Note: the PDK is modified. The flow below ran on IHP SG13G2 with a modified .lib file, in which the cells' delays, pin capacitances and power were randomly rescaled. The results are therefore not those of the original IHP SG13G2. The other PDK files (.lef, .gds, wire RC) are unchanged.

[config.mk]
export PLATFORM = ihp-sg13g2
export DESIGN_NAME = or16_arbiter
export DESIGN_NICKNAME = d
export VERILOG_FILES = /design/src/rtl/or16_arbiter.sv
export SDC_FILE = /design/constraint.sdc
export NUM_CORES = 1
export LEC_CHECK = 0
export BUFFER_PORTS_ARGS = -buffer_cell sg13g2_buf_2
export CAP_MARGIN = 10
export CORE_MARGIN = 20
export CORE_UTILIZATION = 24
export DETAILED_ROUTE_END_ITERATION = 16
export GPL_TIMING_DRIVEN = 0
export LIB_FILES = /design/modified/sg13g2_stdcell_typ_1p20V_25C.lib
export SKIP_LAST_GASP = 1
export SLEW_MARGIN = 20
export SYNTH_ARGS = -nofsm -noshare
export SYNTH_HDL_FRONTEND = slang
export SYNTH_SLANG_ARGS = --single-unit
[constraint.sdc]
create_clock -name clk -period 1.3 [get_ports clk]
set_clock_uncertainty 0.2 [all_clocks]
set_input_delay 0.26 -clock clk [delete_from_list [all_inputs] [get_ports clk]]
set_output_delay 0.26 -clock clk [all_outputs]
set_load 0.005 [all_outputs]
[src/rtl/or16_arbiter.sv]
// or16_arbiter: two-port round-robin arbiter with burst lock sharing one or_16 datapath
// Result is held in a one-deep output register with its own valid/ready handshake.
module or_16 (
    input  logic [15:0] a,
    input  logic [15:0] b,
    output logic [15:0] y
);
    assign y = a | b;
endmodule

module or16_arbiter #(
    parameter int unsigned MAX_BURST = 8
) (
    input  logic        clk,
    input  logic        reset,
    input  logic        req0_valid,
    input  logic [15:0] req0_a,
    input  logic [15:0] req0_b,
    input  logic        req0_last,
    output logic        req0_ready,
    input  logic        req1_valid,
    input  logic [15:0] req1_a,
    input  logic [15:0] req1_b,
    input  logic        req1_last,
    output logic        req1_ready,
    output logic        out_valid,
    output logic [15:0] out_data,
    output logic        out_id,
    input  logic        out_ready
);
    typedef enum logic [1:0] {IDLE = 2'd0, LOCK0 = 2'd1, LOCK1 = 2'd2} state_t;

    state_t      state;
    state_t      next_state;
    logic        prio;
    logic [7:0]  beat_cnt;
    logic        grant;
    logic        grant_valid;
    logic        accept;
    logic        burst_end;
    logic [15:0] or_y;

    or_16 u_or (
        .a(grant ? req1_a : req0_a),
        .b(grant ? req1_b : req0_b),
        .y(or_y)
    );

    always_comb begin
        grant       = 1'b0;
        grant_valid = 1'b0;
        case (state)
            LOCK0: begin
                grant       = 1'b0;
                grant_valid = req0_valid;
            end
            LOCK1: begin
                grant       = 1'b1;
                grant_valid = req1_valid;
            end
            default: begin
                grant       = (req0_valid & req1_valid) ? prio : req1_valid;
                grant_valid = req0_valid | req1_valid;
            end
        endcase
    end

    // A beat may be taken in the same cycle the held result drains.
    assign accept    = (!out_valid | out_ready) & grant_valid & !reset;
    assign burst_end = (grant ? req1_last : req0_last) | ({1'b0, beat_cnt} + 9'd1 == 9'(MAX_BURST));

    always_ff @(posedge clk) begin
        if (reset) begin
            state    <= IDLE;
            prio     <= 1'b0;
            beat_cnt <= 8'd0;
        end else begin
            state    <= next_state;
            prio     <= (accept & burst_end) ? ~grant : prio;
            beat_cnt <= accept ? (burst_end ? 8'd0 : beat_cnt + 8'd1) : beat_cnt;
        end
    end

    always_comb begin
        next_state = state;
        if (accept) next_state = burst_end ? IDLE : (grant ? LOCK1 : LOCK0);
    end

    always_comb begin
        req0_ready = accept & !grant;
        req1_ready = accept & grant;
    end

    always_ff @(posedge clk) begin
        if (reset) begin
            out_valid <= 1'b0;
            out_data  <= 16'h0000;
            out_id    <= 1'b0;
        end else if (accept) begin
            out_valid <= 1'b1;
            out_data  <= or_y;
            out_id    <= grant;
        end else if (out_ready) begin
            out_valid <= 1'b0;
        end
    end
endmodule

[ihp-sg13g2_excerpts/config.mk]
# From ihp-sg13g2/config.mk (excerpt)
# The design's config.mk overrides what is set with ?=.
export DONT_USE_CELLS += \
sg13g2_lgcp_1 \
sg13g2_sighold \
sg13g2_slgcp_1 \
sg13g2_dfrbp_2
export IO_PLACER_V ?= Metal2
export IO_PLACER_H ?= Metal3
export CORE_MARGIN ?= 17.5
export PLACE_DENSITY ?= 0.65
export MIN_ROUTING_LAYER    ?= Metal2
export MAX_ROUTING_LAYER    ?= Metal5
[ihp-sg13g2_excerpts/tech.lef]
# From ihp-sg13g2/lef/sg13g2_tech.lef (excerpt)
LAYER Metal2
  TYPE ROUTING ;
  DIRECTION VERTICAL ;
  PITCH 0.48 ;
  WIDTH 0.20 ;
END Metal2
LAYER Metal3
  TYPE ROUTING ;
  DIRECTION HORIZONTAL ;
  PITCH 0.42 ;
  WIDTH 0.20 ;
END Metal3
LAYER Metal4
  TYPE ROUTING ;
  DIRECTION VERTICAL ;
  PITCH 0.48 ;
  WIDTH 0.20 ;
END Metal4
LAYER Metal5
  TYPE ROUTING ;
  DIRECTION HORIZONTAL ;
  PITCH 0.42 ;
  WIDTH 0.20 ;
END Metal5
# From ihp-sg13g2/lef/sg13g2_stdcell.lef (excerpt)
SITE CoreSite
  CLASS CORE ;
  SIZE 0.48 BY 3.78 ;
END CoreSite
[ihp-sg13g2_excerpts/setRC.tcl]
# From ihp-sg13g2/setRC.tcl (excerpt)
# Resistance in kohm and capacitance in pF, per um of wire. Final timing uses extracted values instead.
set_layer_rc -layer Metal2 -resistance 2.53519E-03 -capacitance 1.69121E-04
set_layer_rc -layer Metal3 -resistance 1.54329E-03 -capacitance 1.82832E-04
set_layer_rc -layer Metal4 -resistance 6.31424E-04 -capacitance 1.66454E-04
set_layer_rc -layer Metal5 -resistance 6.84051E-04 -capacitance 8.57431E-05
set_wire_rc -signal -resistance 2.07259E-03 -capacitance 1.73072E-04
set_wire_rc -clock -resistance 2.48603E-03 -capacitance 1.44812E-04
[ihp-sg13g2_excerpts/modified/cells.lib]
/* modified .lib: these are not the original PDK's values */
/* An excerpt, not the whole library; the values are the modified ones that the flow read. It holds,
   for a selection of cell families, the type with the most instances after synthesis of the first
   run. Some cells of the worst setup path after synthesis of the first run are included. Some of
   that path's arcs have their delay table, with only the index points near the path's slews and
   loads. Of an arc's conditions, only those that set its delay on the path are kept. Further tables
   are examples, with their first few index points only. Everything else is left out. */
/* /design/modified/sg13g2_stdcell_typ_1p20V_25C.lib (modified) */
library (sg13g2_stdcell_typ_1p20V_25C) {
  delay_model : table_lookup;
  capacitive_load_unit (1,pf);
  leakage_power_unit : "1pW";
  time_unit : "1ns";
  voltage_unit : "1V";
  nom_voltage : 1.2;
  power_lut_template (POWER_7x7ds1) {
    variable_1 : input_transition_time;
    variable_2 : total_output_net_capacitance;
  }
  lu_table_template (TIMING_DELAY_7x7ds1) {
    variable_1 : input_net_transition;
    variable_2 : total_output_net_capacitance;
  }
  power_lut_template (passive_POWER_7x1ds1) {
    variable_1 : input_transition_time;
  }
  cell (sg13g2_a21oi_1) {
    area : 9.072;
    cell_leakage_power : 99.595;
    pin (Y) {
      direction : "output";
      function : "!((A1*A2)+B1)";
    }
    pin (A1) {
      direction : "input";
      capacitance : 0.00304406;
    }
    pin (A2) {
      direction : "input";
      capacitance : 0.00307998;
    }
    pin (B1) {
      direction : "input";
      capacitance : 0.00290707;
    }
  }
  cell (sg13g2_a221oi_1) {
    area : 14.5152;
    pin (Y) {
      direction : "output";
      function : "!((A1*A2)+(B1*B2)+C1)";
      timing () {
        related_pin : "B2";
        timing_sense : negative_unate;
        timing_type : combinational;
        when : "(A1 * !A2 * B1 * !C1)";
        cell_rise (TIMING_DELAY_7x7ds1) {
          index_1 ("0.0186, 0.0966, 0.174");
          index_2 ("0.001, 0.0234");
          values ( \
            "0.0869422, 0.248589", \
            "0.110376, 0.273448", \
            "0.127566, 0.295116" \
          );
        }
      }
    }
    pin (A1) {
      direction : "input";
      capacitance : 0.00299622;
    }
    pin (A2) {
      direction : "input";
      capacitance : 0.00303249;
    }
    pin (B1) {
      direction : "input";
      capacitance : 0.00295378;
    }
    pin (B2) {
      direction : "input";
      capacitance : 0.0030508;
    }
    pin (C1) {
      direction : "input";
      capacitance : 0.00288446;
    }
  }
  cell (sg13g2_and2_1) {
    area : 9.072;
    cell_leakage_power : 166.508;
    pin (X) {
      direction : "output";
      function : "(A*B)";
      timing () {
        related_pin : "A";
        timing_sense : positive_unate;
        timing_type : combinational;
        cell_rise (TIMING_DELAY_7x7ds1) {
          index_1 ("0.0186, 0.0966");
          index_2 ("0.001, 0.0234");
          values ( \
            "0.0550269, 0.112118", \
            "0.0817444, 0.139643" \
          );
        }
      }
      timing () {
        related_pin : "B";
        timing_sense : positive_unate;
        timing_type : combinational;
        cell_rise (TIMING_DELAY_7x7ds1) {
          index_1 ("0.0966, 0.174");
          index_2 ("0.001, 0.0234");
          values ( \
            "0.0844791, 0.142274", \
            "0.101974, 0.160763" \
          );
        }
      }
    }
    pin (A) {
      direction : "input";
      capacitance : 0.00261884;
    }
    pin (B) {
      direction : "input";
      capacitance : 0.0026122;
    }
  }
  cell (sg13g2_buf_1) {
    area : 7.2576;
    cell_leakage_power : 140.103;
    pin (X) {
      direction : "output";
      function : "A";
    }
    pin (A) {
      direction : "input";
      capacitance : 0.00172018;
    }
  }
  cell (sg13g2_buf_4) {
    area : 14.5152;
    pin (X) {
      direction : "output";
      function : "A";
      timing () {
        related_pin : "A";
        timing_sense : positive_unate;
        timing_type : combinational;
        cell_rise (TIMING_DELAY_7x7ds1) {
          index_1 ("0.0186, 0.0966, 0.174");
          index_2 ("0.001, 0.0936");
          values ( \
            "0.0453521, 0.0937421", \
            "0.0720397, 0.121187", \
            "0.0909242, 0.141654" \
          );
        }
      }
    }
    pin (A) {
      direction : "input";
      capacitance : 0.00281363;
    }
  }
  cell (sg13g2_dfrbpq_1) {
    area : 48.9888;
    cell_leakage_power : 530.937;
    pin (Q) {
      direction : "output";
      function : "IQ";
      timing () {
        related_pin : "CLK";
        timing_sense : non_unate;
        timing_type : rising_edge;
        cell_rise (TIMING_DELAY_7x7ds1) {
          index_1 ("0.0186, 0.0966, 0.174");
          index_2 ("0.001, 0.0234");
          values ( \
            "0.114108, 0.161736", \
            "0.141535, 0.189582", \
            "0.160273, 0.208232" \
          );
        }
      }
    }
    pin (CLK) {
      direction : "input";
      capacitance : 0.00271429;
      internal_power () {
        rise_power (passive_POWER_7x1ds1) {
          index_1 ("0.0186, 0.0966, 0.174");
          values ( \
            "0.0086165, 0.00831519, 0.00833578" \
          );
        }
      }
    }
    pin (D) {
      direction : "input";
      capacitance : 0.00139123;
    }
    pin (RESET_B) {
      direction : "input";
      capacitance : 0.00498493;
    }
    ff (IQ,IQN) {
      clear : "RESET_B'";
      clocked_on : "CLK";
      next_state : "D";
    }
  }
  cell (sg13g2_inv_1) {
    area : 5.4432;
    cell_leakage_power : 61.7431;
    pin (Y) {
      direction : "output";
      function : "!(A)";
      timing () {
        related_pin : "A";
        timing_sense : negative_unate;
        timing_type : combinational;
        cell_fall (TIMING_DELAY_7x7ds1) {
          index_1 ("0.0186, 0.0966");
          index_2 ("0.001, 0.0234, 0.039");
          values ( \
            "0.0151117, 0.0548326, 0.0810221", \
            "0.03016, 0.089566, 0.118166" \
          );
        }
      }
    }
    pin (A) {
      direction : "input";
      capacitance : 0.00309685;
    }
  }
  cell (sg13g2_mux2_1) {
    area : 18.144;
    cell_leakage_power : 172.437;
    pin (X) {
      direction : "output";
      function : "(!S*A0)+(S*A1)";
      timing () {
        related_pin : "A0";
        timing_sense : positive_unate;
        timing_type : combinational;
        cell_rise (TIMING_DELAY_7x7ds1) {
          index_1 ("0.0186, 0.0966, 0.174");
          index_2 ("0.001, 0.0234, 0.039");
          values ( \
            "0.0614324, 0.116346, 0.150862", \
            "0.0890472, 0.144219, 0.178811", \
            "0.107839, 0.163705, 0.198408" \
          );
        }
      }
      internal_power () {
        related_pin : "S";
        rise_power (POWER_7x7ds1) {
          index_1 ("0.0186, 0.0966");
          index_2 ("0.001, 0.0234");
          values ( \
            "0.00726142, 0.0075659", \
            "0.00718834, 0.00747738" \
          );
        }
      }
    }
    pin (A0) {
      direction : "input";
      capacitance : 0.00214102;
    }
    pin (A1) {
      direction : "input";
      capacitance : 0.00222115;
    }
    pin (S) {
      direction : "input";
      capacitance : 0.00388874;
    }
  }
  cell (sg13g2_nand3b_1) {
    area : 12.7008;
    cell_leakage_power : 157.393;
    pin (Y) {
      direction : "output";
      function : "!(!A_N*B*C)";
      timing () {
        related_pin : "A_N";
        timing_sense : positive_unate;
        timing_type : combinational;
        cell_rise (TIMING_DELAY_7x7ds1) {
          index_1 ("0.0186, 0.0966");
          index_2 ("0.001, 0.0234, 0.039");
          values ( \
            "0.0318466, 0.06931, 0.0944426", \
            "0.0512413, 0.0890718, 0.114289" \
          );
        }
      }
    }
    pin (A_N) {
      direction : "input";
      capacitance : 0.00215588;
    }
    pin (B) {
      direction : "input";
      capacitance : 0.0028839;
    }
    pin (C) {
      direction : "input";
      capacitance : 0.00290014;
    }
  }
  cell (sg13g2_nor2_1) {
    area : 7.2576;
    cell_leakage_power : 85.4112;
    pin (Y) {
      direction : "output";
      function : "!(A+B)";
      timing () {
        related_pin : "A";
        timing_sense : negative_unate;
        timing_type : combinational;
        cell_rise (TIMING_DELAY_7x7ds1) {
          index_1 ("0.0186, 0.0966, 0.174");
          index_2 ("0.001, 0.0234");
          values ( \
            "0.0230713, 0.0951044", \
            "0.0360858, 0.112222", \
            "0.0431574, 0.127158" \
          );
        }
      }
      internal_power () {
        related_pin : "B";
        rise_power (POWER_7x7ds1) {
          index_1 ("0.0186, 0.0966, 0.174");
          index_2 ("0.001, 0.0234");
          values ( \
            "0.00109499, 0.00129979", \
            "0.00105409, 0.00117563", \
            "0.00112963, 0.00116478" \
          );
        }
      }
    }
    pin (A) {
      direction : "input";
      capacitance : 0.00307109;
    }
    pin (B) {
      direction : "input";
      capacitance : 0.00294825;
    }
  }
  cell (sg13g2_o21ai_1) {
    area : 9.072;
    cell_leakage_power : 151.968;
    pin (Y) {
      direction : "output";
      function : "!((A1+A2)*B1)";
      timing () {
        related_pin : "A1";
        timing_sense : negative_unate;
        timing_type : combinational;
        cell_rise (TIMING_DELAY_7x7ds1) {
          index_1 ("0.0186, 0.0966");
          index_2 ("0.001, 0.0234, 0.039");
          values ( \
            "0.0561469, 0.187847, 0.278027", \
            "0.0800926, 0.215067, 0.305484" \
          );
        }
      }
    }
    pin (A1) {
      direction : "input";
      capacitance : 0.00269724;
    }
    pin (A2) {
      direction : "input";
      capacitance : 0.00267248;
    }
    pin (B1) {
      direction : "input";
      capacitance : 0.0025677;
    }
  }
  cell (sg13g2_or2_1) {
    area : 9.072;
    cell_leakage_power : 90.767;
    pin (X) {
      direction : "output";
      function : "(A+B)";
      timing () {
        related_pin : "A";
        timing_sense : positive_unate;
        timing_type : combinational;
        cell_rise (TIMING_DELAY_7x7ds1) {
          index_1 ("0.0186, 0.0966, 0.174");
          index_2 ("0.001, 0.0234, 0.039");
          values ( \
            "0.0462207, 0.10032, 0.135935", \
            "0.0766949, 0.131223, 0.166881", \
            "0.0963475, 0.151588, 0.187213" \
          );
        }
      }
    }
    pin (A) {
      direction : "input";
      capacitance : 0.00219719;
    }
    pin (B) {
      direction : "input";
      capacitance : 0.00204444;
    }
  }
  cell (sg13g2_tiehi) {
    area : 7.2576;
    cell_leakage_power : 63.8727;
    pin (L_HI) {
      direction : "output";
      function : "1";
    }
  }
}
# results with the modified .lib
# Use of the excerpt's cells after synthesis of the first run
[synth_cells_by_type] cell="nor2_1" n=35 total_area_um2=254.0
[synth_cells_by_type] cell="dfrbpq_1" n=29 total_area_um2=1420.7
[synth_cells_by_type] cell="o21ai_1" n=26 total_area_um2=235.9
[synth_cells_by_type] cell="nand3b_1" n=19 total_area_um2=241.3
[synth_cells_by_type] cell="mux2_1" n=16 total_area_um2=290.3
[synth_cells_by_type] cell="a21oi_1" n=11 total_area_um2=99.8
[synth_cells_by_type] cell="buf_1" n=9 total_area_um2=65.3
[synth_cells_by_type] cell="and2_1" n=7 total_area_um2=63.5
[synth_cells_by_type] cell="inv_1" n=5 total_area_um2=27.2
[synth_cells_by_type] cell="or2_1" n=3 total_area_um2=27.2
[synth_cells_by_type] cell="a221oi_1" n=2 total_area_um2=29.0
[synth_cells_by_type] cell="buf_4" n=1 total_area_um2=14.5
[synth_cells_by_type] cell="tiehi" n=1 total_area_um2=7.3
[synth_cells_by_type] cell="types not in the excerpt (16)" n=54 total_area_um2=622.3
[synth_cells_by_type] cell="total" n=218 total_area_um2=3398.4

# Slew, load and delay along the worst setup path after synthesis of the first run
# Ideal clock, no wire load.
[synth_launch] path_kind="input to output" port_arrival_ns=0.2600
[synth_arcs] cell="buf_4" arc="A->X" edge_in_out="rise->rise" input_transition_ns=0.0000 fanout=8 load_cap_pF=0.0226 cell_delay_ns=0.0502
[synth_arcs] cell="inv_1" arc="A->Y" edge_in_out="rise->fall" input_transition_ns=0.0249 fanout=1 load_cap_pF=0.0030 cell_delay_ns=0.0200
[synth_arcs] cell="a221oi_1" arc="B2->Y" edge_in_out="fall->rise" input_transition_ns=0.0131 fanout=2 load_cap_pF=0.0057 cell_delay_ns=0.1190
[synth_arcs] cell="and2_1" arc="B->X" edge_in_out="rise->rise" input_transition_ns=0.1130 fanout=5 load_cap_pF=0.0145 cell_delay_ns=0.1232
[synth_arcs] cell="and2_1" arc="A->X" edge_in_out="rise->rise" input_transition_ns=0.0598 fanout=1 load_cap_pF=0.0050 cell_delay_ns=0.0794
[synth_path_end] arrival_time_ns=0.6518 required_time_ns=0.8400 path_slack_ns=0.1882

# results with the modified .lib
==> flow_metrics.tcl, run 1 <==
set metrics [dict create \
    outcome "finished clean" \
    total_power_mw 1.902 \
    yosysMostFrequentCell "nor2_1" \
    finalWeightedCongestion 0.5826 \
    startpoint_type "flop" \
    syn_area_sq_mm 0.003398 \
    synth_top_area_cell "dfrbpq_1" \
    cts_buffers 9 \
    vias 1883 \
    clkLatencyLatePin_ns 0.13 \
    diodes 0 \
    crit-reg2reg-launch "state[0]$_SDFFE_PP0P_" \
    wl_per_cell_um 24.31 \
    hpwlAfterDp_um 7336 \
    worst_pin_slew_ns 0.1959 \
    ys_ff_latch 29 \
    ys_types 29 \
    clock_sinks 29 \
    root_buffer "buf_4" \
    seq_area_sq_mm 0.001421 \
    synth_area_leaders "dfrbpq_1 (42%), mux2_1 (8.5%), nor2_1 (7.5%), nand3b_1 (7.1%), o21ai_1 (6.9%)" \
    start_util_pct 25.28 \
    worst_hold_slack_ns 0.001986 \
    drive_gt1_share_pct 31.48 \
    timing.max_cap.violations 0 \
    finalSetupViolCount 0 \
    grt_overflow 0 \
    synthToLayoutAreaGrowth_pct 37.96 \
    row_count 30 \
    worstSetupEndpointType "output pin" \
    grt_max_degree 9 \
    clk_pin_slew_ns 0.02 \
    rr_endpoint "out_data[4]$_SDFFE_PP0P_" \
    slew_headroom_pct 92.19 \
    crit_arrival_ns 0.78 \
    drv_slew 0 \
    grt_pass1_wl_um 13140 \
    synthTopCellsByCount "nor2_1 (35), dfrbpq_1 (29), o21ai_1 (26)" \
    crit_buf_inv 3 \
    min_from "out_data[14]$_SDFFE_PP0P_" \
    multiInputGateArea_sq_mm 0.001740 \
    post-route-min-period_ns 1.238 \
    max_freq_ghz 0.8076 \
    drt-total-wl_um 8729 \
    synth_top_area_share_pct 41.80 \
    die_y_um 159.0 \
    ant_nets 0 \
    drt-vias-per-instance 5.245 \
    ios 91 \
    drcViolationCount 0 \
    slowest_stage "dfrbpq_1" \
    grt_setup_unrepaired "yes" \
    cp_max_fo 8 \
    drv_fanout 0 \
    nNetsFinal 429 \
    hold_depth 2 \
    core_sq_mm 0.01344 \
    seq_area_frac_synth_pct 41.80 \
    die_area_sq_mm 0.02528 \
    ys.flop_type "dfrbpq_1" \
    worst-r2r-setup-slack_ns 0.12 \
    finalCritPeriodShare_pct 95.25 \
    setup.worst_path.class "reg -> out" \
    track_usage_pct 4.772 \
    grt_pass1_vias 1992 \
    drt_iter0_drc 40 \
    startpoint "state[1]$_SDFFE_PP0P_" \
    clk_path_buf_depth 2 \
    synth_warnings 1 \
    ir_drop_mv 2.954 \
    syn-instance-count 218 \
    cts_tree "done" \
    hold-path-endpoint "out_data[14]$_SDFFE_PP0P_" \
    tap_cells 0 \
    htreeDepth 3 \
    antenna_found_initial 0 \
    powerDensity_mw_per_mm2 405.7 \
    fillers 914 \
    cp_cell_sequence "nand2b_2 > nand3_1 > nand2_1 > buf_1 > buf_4 > and2_1 > buf_2" \
    crit_family "simple AND/OR/NAND/NOR gates" \
    synth.avg_cell_area_sq_um 15.59 \
    r2r_cells 9 \
    leakagePower_nw 624.9 \
    cpPeakStageDelay_ns 0.17 \
    hp-class "reg -> reg" \
    critPathRequiredTime_ns 0.84 \
    hold_violations 0 \
    die-width_um 159.0 \
    firstDrtPassIters 4 \
    port_buffers 88 \
]
[cells by family (layout without fill, tap and decap cells)]
kind of cell	after synthesis	in the layout	synth area share, %
other cells	1	29	0.2136
compound gates	42	42	11.91
simple gates	111	111	30.75
buf+inv	19	132	6.781
flops	29	29	41.80
mux	16	16	8.542
[area by class of cell]
cell class	count	area share, %
Inverter	5	0.5805
Tie cell	29	4.489
Timing Repair Buffer	101	19.47
Sequential cell	29	30.30
Buffer	14	4.334
Clock buffer	12	3.715
Multi-Input combinational cell	169	37.11
[metal layers]
metal | vias up | wire length [um] | GRT usage (%) | part of all wire [%]
Metal1 | 1044 | - | - | -
Metal2 | 819 | 4445 | 11.11 | 51
Metal3 | 20 | 4213 | 8.280 | 48
Metal4 | 0 | 69 | 0 | 0.79
Metal5 | - | 0 | 0 | 0
[through the flow]
| stage | TNS (ns) | area (sq um) | std cells | utilization [%] | worst slack, ns |
|---|---|---|---|---|---|
| 2_1_floorplan | 0 | 3602 | 246 | - | 0.1882 |
| 3_3_place_gp | 0 | 4400 | 334 | 32.73 | 0.04354 |
| 3_5_place_dp | -0.8567 | 4473 | 344 | 33.27 | -0.07988 |
| 4_1_cts | 0 | 4672 | 358 | 34.75 | 0.01570 |
| 5_1_grt | -0.02015 | 4688 | 359 | 34.87 | -0.02015 |
| 6_report | 0 | 4688 | 359 | 34.87 | 0.06170 |
[layout by cell type, fill, tap and decap left out]
cell / netlist / final
nand4_1: 3 / 3
nand2b_2: 2 / 2
and4_1: 2 / 2
nor2b_1: 4 / 4
a21o_1: 2 / 2
nand2b_1: 4 / 4
or3_2: 1 / 1
dfrbpq_1: 29 / 29
nor2_1: 35 / 35
inv_1: 5 / 5
nor4_2: 1 / 1
nor3_1: 4 / 4
nand2_1: 13 / 13
nor4_1: 6 / 6
buf_16: 2 / 2
mux2_1: 16 / 16
nand3b_1: 19 / 19
a221oi_1: 2 / 2
buf_1: 9 / 18
a21oi_1: 11 / 11
and2_1: 7 / 7
nand3_1: 7 / 7
tiehi: 1 / 29
buf_8: 1 / 1
or2_1: 3 / 3
dlygate4sd3_1: 0 / 1
buf_4: 1 / 14
o21ai_1: 26 / 26
a21oi_2: 1 / 1
buf_2: 1 / 91
[worst reg2reg max path, delay by kind of cell (launching register included)]
kind	cells	stage delay, ns
compound gates	2	0.15
buf+inv	4	0.35
flops	1	0.16
simple gates	3	0.22
[sequential cells by signal (all words and copies together) (netlist names)]
signal	flops
out_id	1
out_data	16
state	2
out_valid	1
beat_cnt	8
prio	1
[worst max-delay path by stage]
stage                                     endpoint  slack [ns]  depth (start not counted)
after global routing                    req1_ready       -0.02                          7
after detailed placement  out_data[4]$_SDFFE_PP0P_       -0.08                          9
after floorplan                         req1_ready        0.19                          5
final                                   req1_ready        0.06                          7
after CTS                               req1_ready        0.02                          7
after global placement                  req1_ready        0.04                          7
[power by group]
part | switching [mW] | internal, mW
clock | 0.206 | 0.289
sequential | 0.0229 | 1.02
combinational | 0.178 | 0.189
total | 0.407 | 1.49
[timing repair]
item,CTS,global route
cloned,0,0
setup endpoints to repair,2,2
setup buffers,1,1
pin swaps,1,1
hold endpoints to repair,1,0
hold buffers,1,0
gates resized for setup,1,2
(Power assumes the default switching activity.)
==> inputs of run 2 (changes only) <==
--- a/config.mk
+++ b/config.mk
@@ -7,6 +7,7 @@
 export LEC_CHECK = 0
 export BUFFER_PORTS_ARGS = -buffer_cell sg13g2_buf_2
 export CAP_MARGIN = 10
+export CORE_ASPECT_RATIO = 0.7
 export CORE_MARGIN = 20
 export CORE_UTILIZATION = 24
 export DETAILED_ROUTE_END_ITERATION = 16
# results with the modified .lib
==> run 2 against run 1 <==
Effect of this change: the run now ends with hold timing unresolved; fmax is 1.5% higher; worst hold slack worse by 0.0046 ns; design area is 1.4% higher; sequential power hardly changed; non-clock buffer count is 1 lower; register-to-register slack better by 0.02 ns; final cell count is 0.28% lower; critical endpoint unchanged; highest routed layer unchanged.
==> flow_metrics.tcl, run 2 (synthesized netlist as in run 1, its figures left out) <==
set metrics [dict create \
    stdcell_area_sq_mm 0.004754 \
    fillers 889 \
    grt_pass1_wl_um 13890 \
    drt-total-wl_um 9031 \
    port_buffers 88 \
    core_sq_mm 0.01338 \
    ant_nets 0 \
    track_usage_pct 4.939 \
    slew_headroom_pct 92.36 \
    finalCritPeriodShare_pct 93.86 \
    leakagePower_nw 621.9 \
    drive_gt1_share_pct 31.01 \
    antenna_found_initial 0 \
    nNetsFinal 428 \
    drv_fanout 0 \
    wl_per_cell_um 25.23 \
    largest_reg_flops 16 \
    comb_power_share_pct 16.9 \
    cts_tree "done" \
    finalWeightedCongestion 0.6069 \
    critPathRequiredTime_ns 0.84 \
    timing.max_cap.violations 0 \
    ios 91 \
    worst_pin_slew_ns 0.1915 \
    finalSetupViolCount 0 \
    regMostFlops "out_data" \
    violations "hold timing" \
    total_power_mw 2.162 \
    clk_path_buf_depth 2 \
    clock_sinks 29 \
    max_freq_ghz 0.8195 \
    p_switching_mw 0.4486 \
    drv_slew 0 \
    htreeDepth 3 \
    placed_cell_area_sq_mm 0.004473 \
    crit_arrival_ns 0.76 \
    cts_buffers 9 \
    ir_drop_mv 4.389 \
    cp_max_fo 8 \
    die_y_um 139.6 \
    root_buffer "buf_8" \
    clk_pin_slew_ns 0.01 \
    grt_overflow 0 \
    p_sw_share_pct 20.76 \
    diodes 0 \
    row_count 25 \
    grt_max_degree 9 \
    powerDensity_mw_per_mm2 454.7 \
    hold_violations 2 \
    outcome "complete, but fails checks" \
    p_clk_share_pct 34.9 \
    internal_power_mw 1.712 \
    drcViolationCount 0 \
    min_from "out_data[6]$_SDFFE_PP0P_" \
    start_util_pct 25.40 \
    worst_hold_slack_ns -0.002604 \
    reg_top3 "out_data x16, beat_cnt x8, state x2" \
    vias 1865 \
    startpoint "req0_valid" \
    grt_pass1_vias 2107 \
    setup.worst_path.class "in -> out" \
    synthToLayoutAreaGrowth_pct 39.88 \
    post-route-util_pct 35.53 \
    firstDrtPassIters 4 \
    final_cell_mix "buf_2 (90), nor2_1 (35), dfrbpq_1 (29), tiehi (29), o21ai_1 (26)" \
    clkLatencyLatePin_ns 0.10 \
    hold_depth 2 \
    post-route-min-period_ns 1.220 \
    drt-vias-per-instance 5.209 \
    r2r_cells 9 \
    die_area_sq_mm 0.02543 \
    drt_iter0_drc 44 \
    hpwlAfterDp_um 7650 \
    worstSetupEndpointType "output pin" \
    hp-class "reg -> reg" \
    grt_setup_unrepaired "no" \
    crit-reg2reg-launch "state[1]$_SDFFE_PP0P_" \
    startpoint_type "input pin" \
    tap_cells 0 \
    die-width_um 182.2 \
    final_common_cell "buf_2" \
    seq_power_share_pct 48.2 \
]
run 2: final timing paths:
check / to / slack (ns)
min: out_data[6]$_SDFFE_PP0P_ / -0.003
max: req1_ready / 0.08
max reg2reg: out_data[9]$_SDFFE_PP0P_ / 0.14
min reg2reg: out_data[6]$_SDFFE_PP0P_ / -0.003
run 2: worst max-delay path, cell delays in order:
cell	delay, ns
buf_2	0.06
nand2b_1	0.04
nand3_1	0.06
nand2_1	0.04
buf_1	0.07
buf_2	0.10
and2_1	0.08
buf_2	0.05
run 2: final cells by class:
| cell class | instances | area, sq um | share of cell area [%] |
|---|---|---|---|
| buffer | 14 | 203.2 | 4.275 |
| clock buffer | 12 | 255.8 | 5.382 |
| inverter | 5 | 27.22 | 0.5725 |
| multi-input combinational | 169 | 1740 | 36.60 |
| sequential | 29 | 1421 | 29.89 |
| tie | 29 | 210.5 | 4.427 |
| timing repair buffer | 100 | 896.3 | 18.85 |
run 2: per-layer routing:
metal   GRT usage [%]  routed length, um  up-vias
Metal5              0                  0        -
Metal4              0                 45        0
Metal3          8.652               4293        8
Metal2          11.41               4692      817
Metal1              -                  -     1040
run 2: power by group through the flow:
stage	clock network [mW]	registers [mW]	logic (mW)
after detailed placement	0	1.05	0.366
final	0.754	1.04	0.366
after floorplan	0	1.04	0.188
after global placement	0	1.04	0.348
after global routing	0.808	1.05	0.410
after CTS	0.768	1.04	0.370
run 2: repair_timing:
item	CTS	global route
hold buffers	1	0
endpoints found under the setup margin	0	17
hold endpoints to repair	1	0
gates resized for setup	0	1
setup buffers	0	1
run 2: through the flow:
step	hold slack (ns)	setup WS, ns	TNS [ns]	instances
finish	-0.002604	0.07977	0	358
global route	0.01162	0.01194	0	358
CTS	0.001603	0.008589	0	357
global placement	-0.009976	0.08194	0	334
detailed placement	-0.006080	-0.06955	-0.9237	344
floorplan	-0.01230	0.1882	0	246
==> inputs of run 3 (changes only) <==
--- a/config.mk
+++ b/config.mk
@@ -8,7 +8,6 @@
 export BUFFER_PORTS_ARGS = -buffer_cell sg13g2_buf_2
 export CAP_MARGIN = 10
 export CORE_ASPECT_RATIO = 0.7
-export CORE_MARGIN = 20
 export CORE_UTILIZATION = 24
 export DETAILED_ROUTE_END_ITERATION = 16
 export GPL_TIMING_DRIVEN = 0
# results with the modified .lib
==> run 3 against run 2 <==
Effect of this change: the run still ends with hold timing unresolved; first-iteration DRC count up 57%; power is 0.15% lower; fmax rose by 0.17%; die area fell by 6.2%; core utilization stayed put; register-to-register slack about the same; wire length down 4.1%; critical path type unchanged; critical endpoint unchanged.
==> flow_metrics.tcl, run 3 (synthesized netlist as in run 1, its figures left out) <==
set metrics [dict create \
    clk_pin_slew_ns 0.01 \
    wl_per_cell_um 24.19 \
    use_metal3_pct 9.060 \
    worst-r2r-setup-slack_ns 0.15 \
    comb_power_share_pct 16.9 \
    htreeDepth 3 \
    powerDensity_mw_per_mm2 454.0 \
    regMostFlops "out_data" \
    grt_util_metal2_pct 11.24 \
    busiest_layer "Metal2" \
    internal_power_mw 1.712 \
    drcViolationCount 0 \
    startpoint_type "input pin" \
    final_common_cell "buf_2" \
    place_ws_ns -0.1092 \
    die-width_um 177.2 \
    finalCritPeriodShare_pct 93.71 \
    finalSetupViolCount 0 \
    hp-class "reg -> reg" \
    ant_nets 0 \
    setup.worst_path.class "in -> out" \
    leakagePower_nw 622.7 \
    port_buffers 88 \
    drive_gt1_share_pct 31.01 \
    cts_buffers 9 \
    post-route-util_pct 35.53 \
    grt_max_degree 9 \
    hpwlAfterDp_um 7281 \
    finalSetupTns_ns 0 \
    hold_depth 2 \
    core_sq_mm 0.01338 \
    start_util_pct 25.40 \
    metal4_usage_pct 0 \
    reg_top3 "out_data x16, beat_cnt x8, state x2" \
    critPathRequiredTime_ns 0.84 \
    clock_sinks 29 \
    ir_drop_mv 6.127 \
    cts_tree "done" \
    worstSetupEndpointType "output pin" \
    seq_power_share_pct 48.3 \
    drt_iter0_drc 69 \
    timing.max_cap.violations 0 \
    drt-vias-per-instance 5.218 \
    antenna_found_initial 0 \
    startpoint "req0_valid" \
    firstDrtPassIters 4 \
    die_area_sq_mm 0.02385 \
    clk_path_buf_depth 2 \
    grt_pass1_vias 2027 \
    p_sw_share_pct 20.64 \
    cp_max_fo 8 \
    p_clk_share_pct 34.8 \
    die_y_um 134.6 \
    drv_fanout 0 \
    r2r_cells 9 \
    ios 91 \
    root_buffer "buf_8" \
    largest_reg_flops 16 \
    drv_slew 0 \
    hold_violations 1 \
    fillers 889 \
    tap_cells 0 \
    violations "hold timing" \
    track_usage_pct 5.027 \
    row_count 25 \
    synthToLayoutAreaGrowth_pct 39.88 \
    rr_endpoint "out_data[9]$_SDFFE_PP0P_" \
    min_from "out_data[14]$_SDFFE_PP0P_" \
    vias 1868 \
    post-route-min-period_ns 1.218 \
    max_freq_ghz 0.8209 \
    drt-total-wl_um 8661 \
    finalWeightedCongestion 0.5878 \
    diodes 0 \
    worst_hold_slack_ns -0.0009459 \
    crit-reg2reg-launch "state[1]$_SDFFE_PP0P_" \
    worst_pin_slew_ns 0.1963 \
    grt_setup_unrepaired "no" \
    nNetsFinal 428 \
    outcome "complete, but fails checks" \
    grt_overflow 0 \
    p_switching_mw 0.4454 \
    setup_ws_ns 0.08181 \
    grt_pass1_wl_um 13050 \
    clkLatencyLatePin_ns 0.10 \
    cp-endpoint "req1_ready" \
    final_cell_mix "buf_2 (90), nor2_1 (35), dfrbpq_1 (29), tiehi (29), o21ai_1 (26)" \
    slew_headroom_pct 92.17 \
    crit_arrival_ns 0.76 \
]
[run 3: per-layer routing]
layer | wire length, um | vias to the layer above | part of all wire (%)
Metal1 | - | 1041 | -
Metal2 | 4349 | 796 | 50
Metal3 | 4147 | 31 | 48
Metal4 | 163 | 0 | 1.9
Metal5 | 0 | - | 0
[run 3: worst min path at each step]
stage | to | slack (ns)
floorplan | out_id$_SDFFE_PP0P_ | -0.01
global placement | out_id$_SDFFE_PP0P_ | -0.01
detailed placement | out_id$_SDFFE_PP0P_ | -0.01
CTS | out_data[14]$_SDFFE_PP0P_ | 0.001
global route | out_data[4]$_SDFFE_PP0P_ | 0.01
finish | out_data[14]$_SDFFE_PP0P_ | -0.0009
[run 3: area by class of cell]
type	instances	area, sq um	area share [%]
Sequential cell	29	1421	29.89
Multi-Input combinational cell	169	1740	36.60
Timing Repair Buffer	100	896.3	18.85
Buffer	14	203.2	4.275
Tie cell	29	210.5	4.427
Inverter	5	27.22	0.5725
Clock buffer	12	255.8	5.382
[run 3: per-stage QoR]
stage               power (mW)  hold WS (ns)  cell area [sq um]  instances
floorplan                1.232      -0.01230               3602        246
global placement         1.390      -0.01061               4400        334
detailed placement       1.412      -0.01044               4473        344
CTS                      2.187      0.001415               4752        358
global route             2.274       0.01209               4754        358
finish                   2.158    -0.0009459               4754        358
[run 3: power groups by stage]
stage / Combinational [mW] / Sequential [mW] / Clock, mW
after floorplan: 0.188 / 1.04 / 0
after global placement: 0.347 / 1.04 / 0
after detailed placement: 0.364 / 1.05 / 0
after CTS: 0.369 / 1.04 / 0.775
after global routing: 0.406 / 1.05 / 0.820
final: 0.365 / 1.04 / 0.751
[run 3: critical path, cell delays in order]
cell and delay (ns):
buf_2 0.05, nand2b_1 0.04, nand3_1 0.07, nand2_1 0.05, buf_1 0.07, buf_2 0.09, and2_1 0.08, buf_2 0.04
[run 3: what timing repair did]
action,4_1_cts,5_1_grt
endpoints found under the setup margin,16,2
gates resized for setup,0,1
hold buffers,1,0
hold endpoints to repair,1,0
setup buffers,1,0
pin swaps,1,1
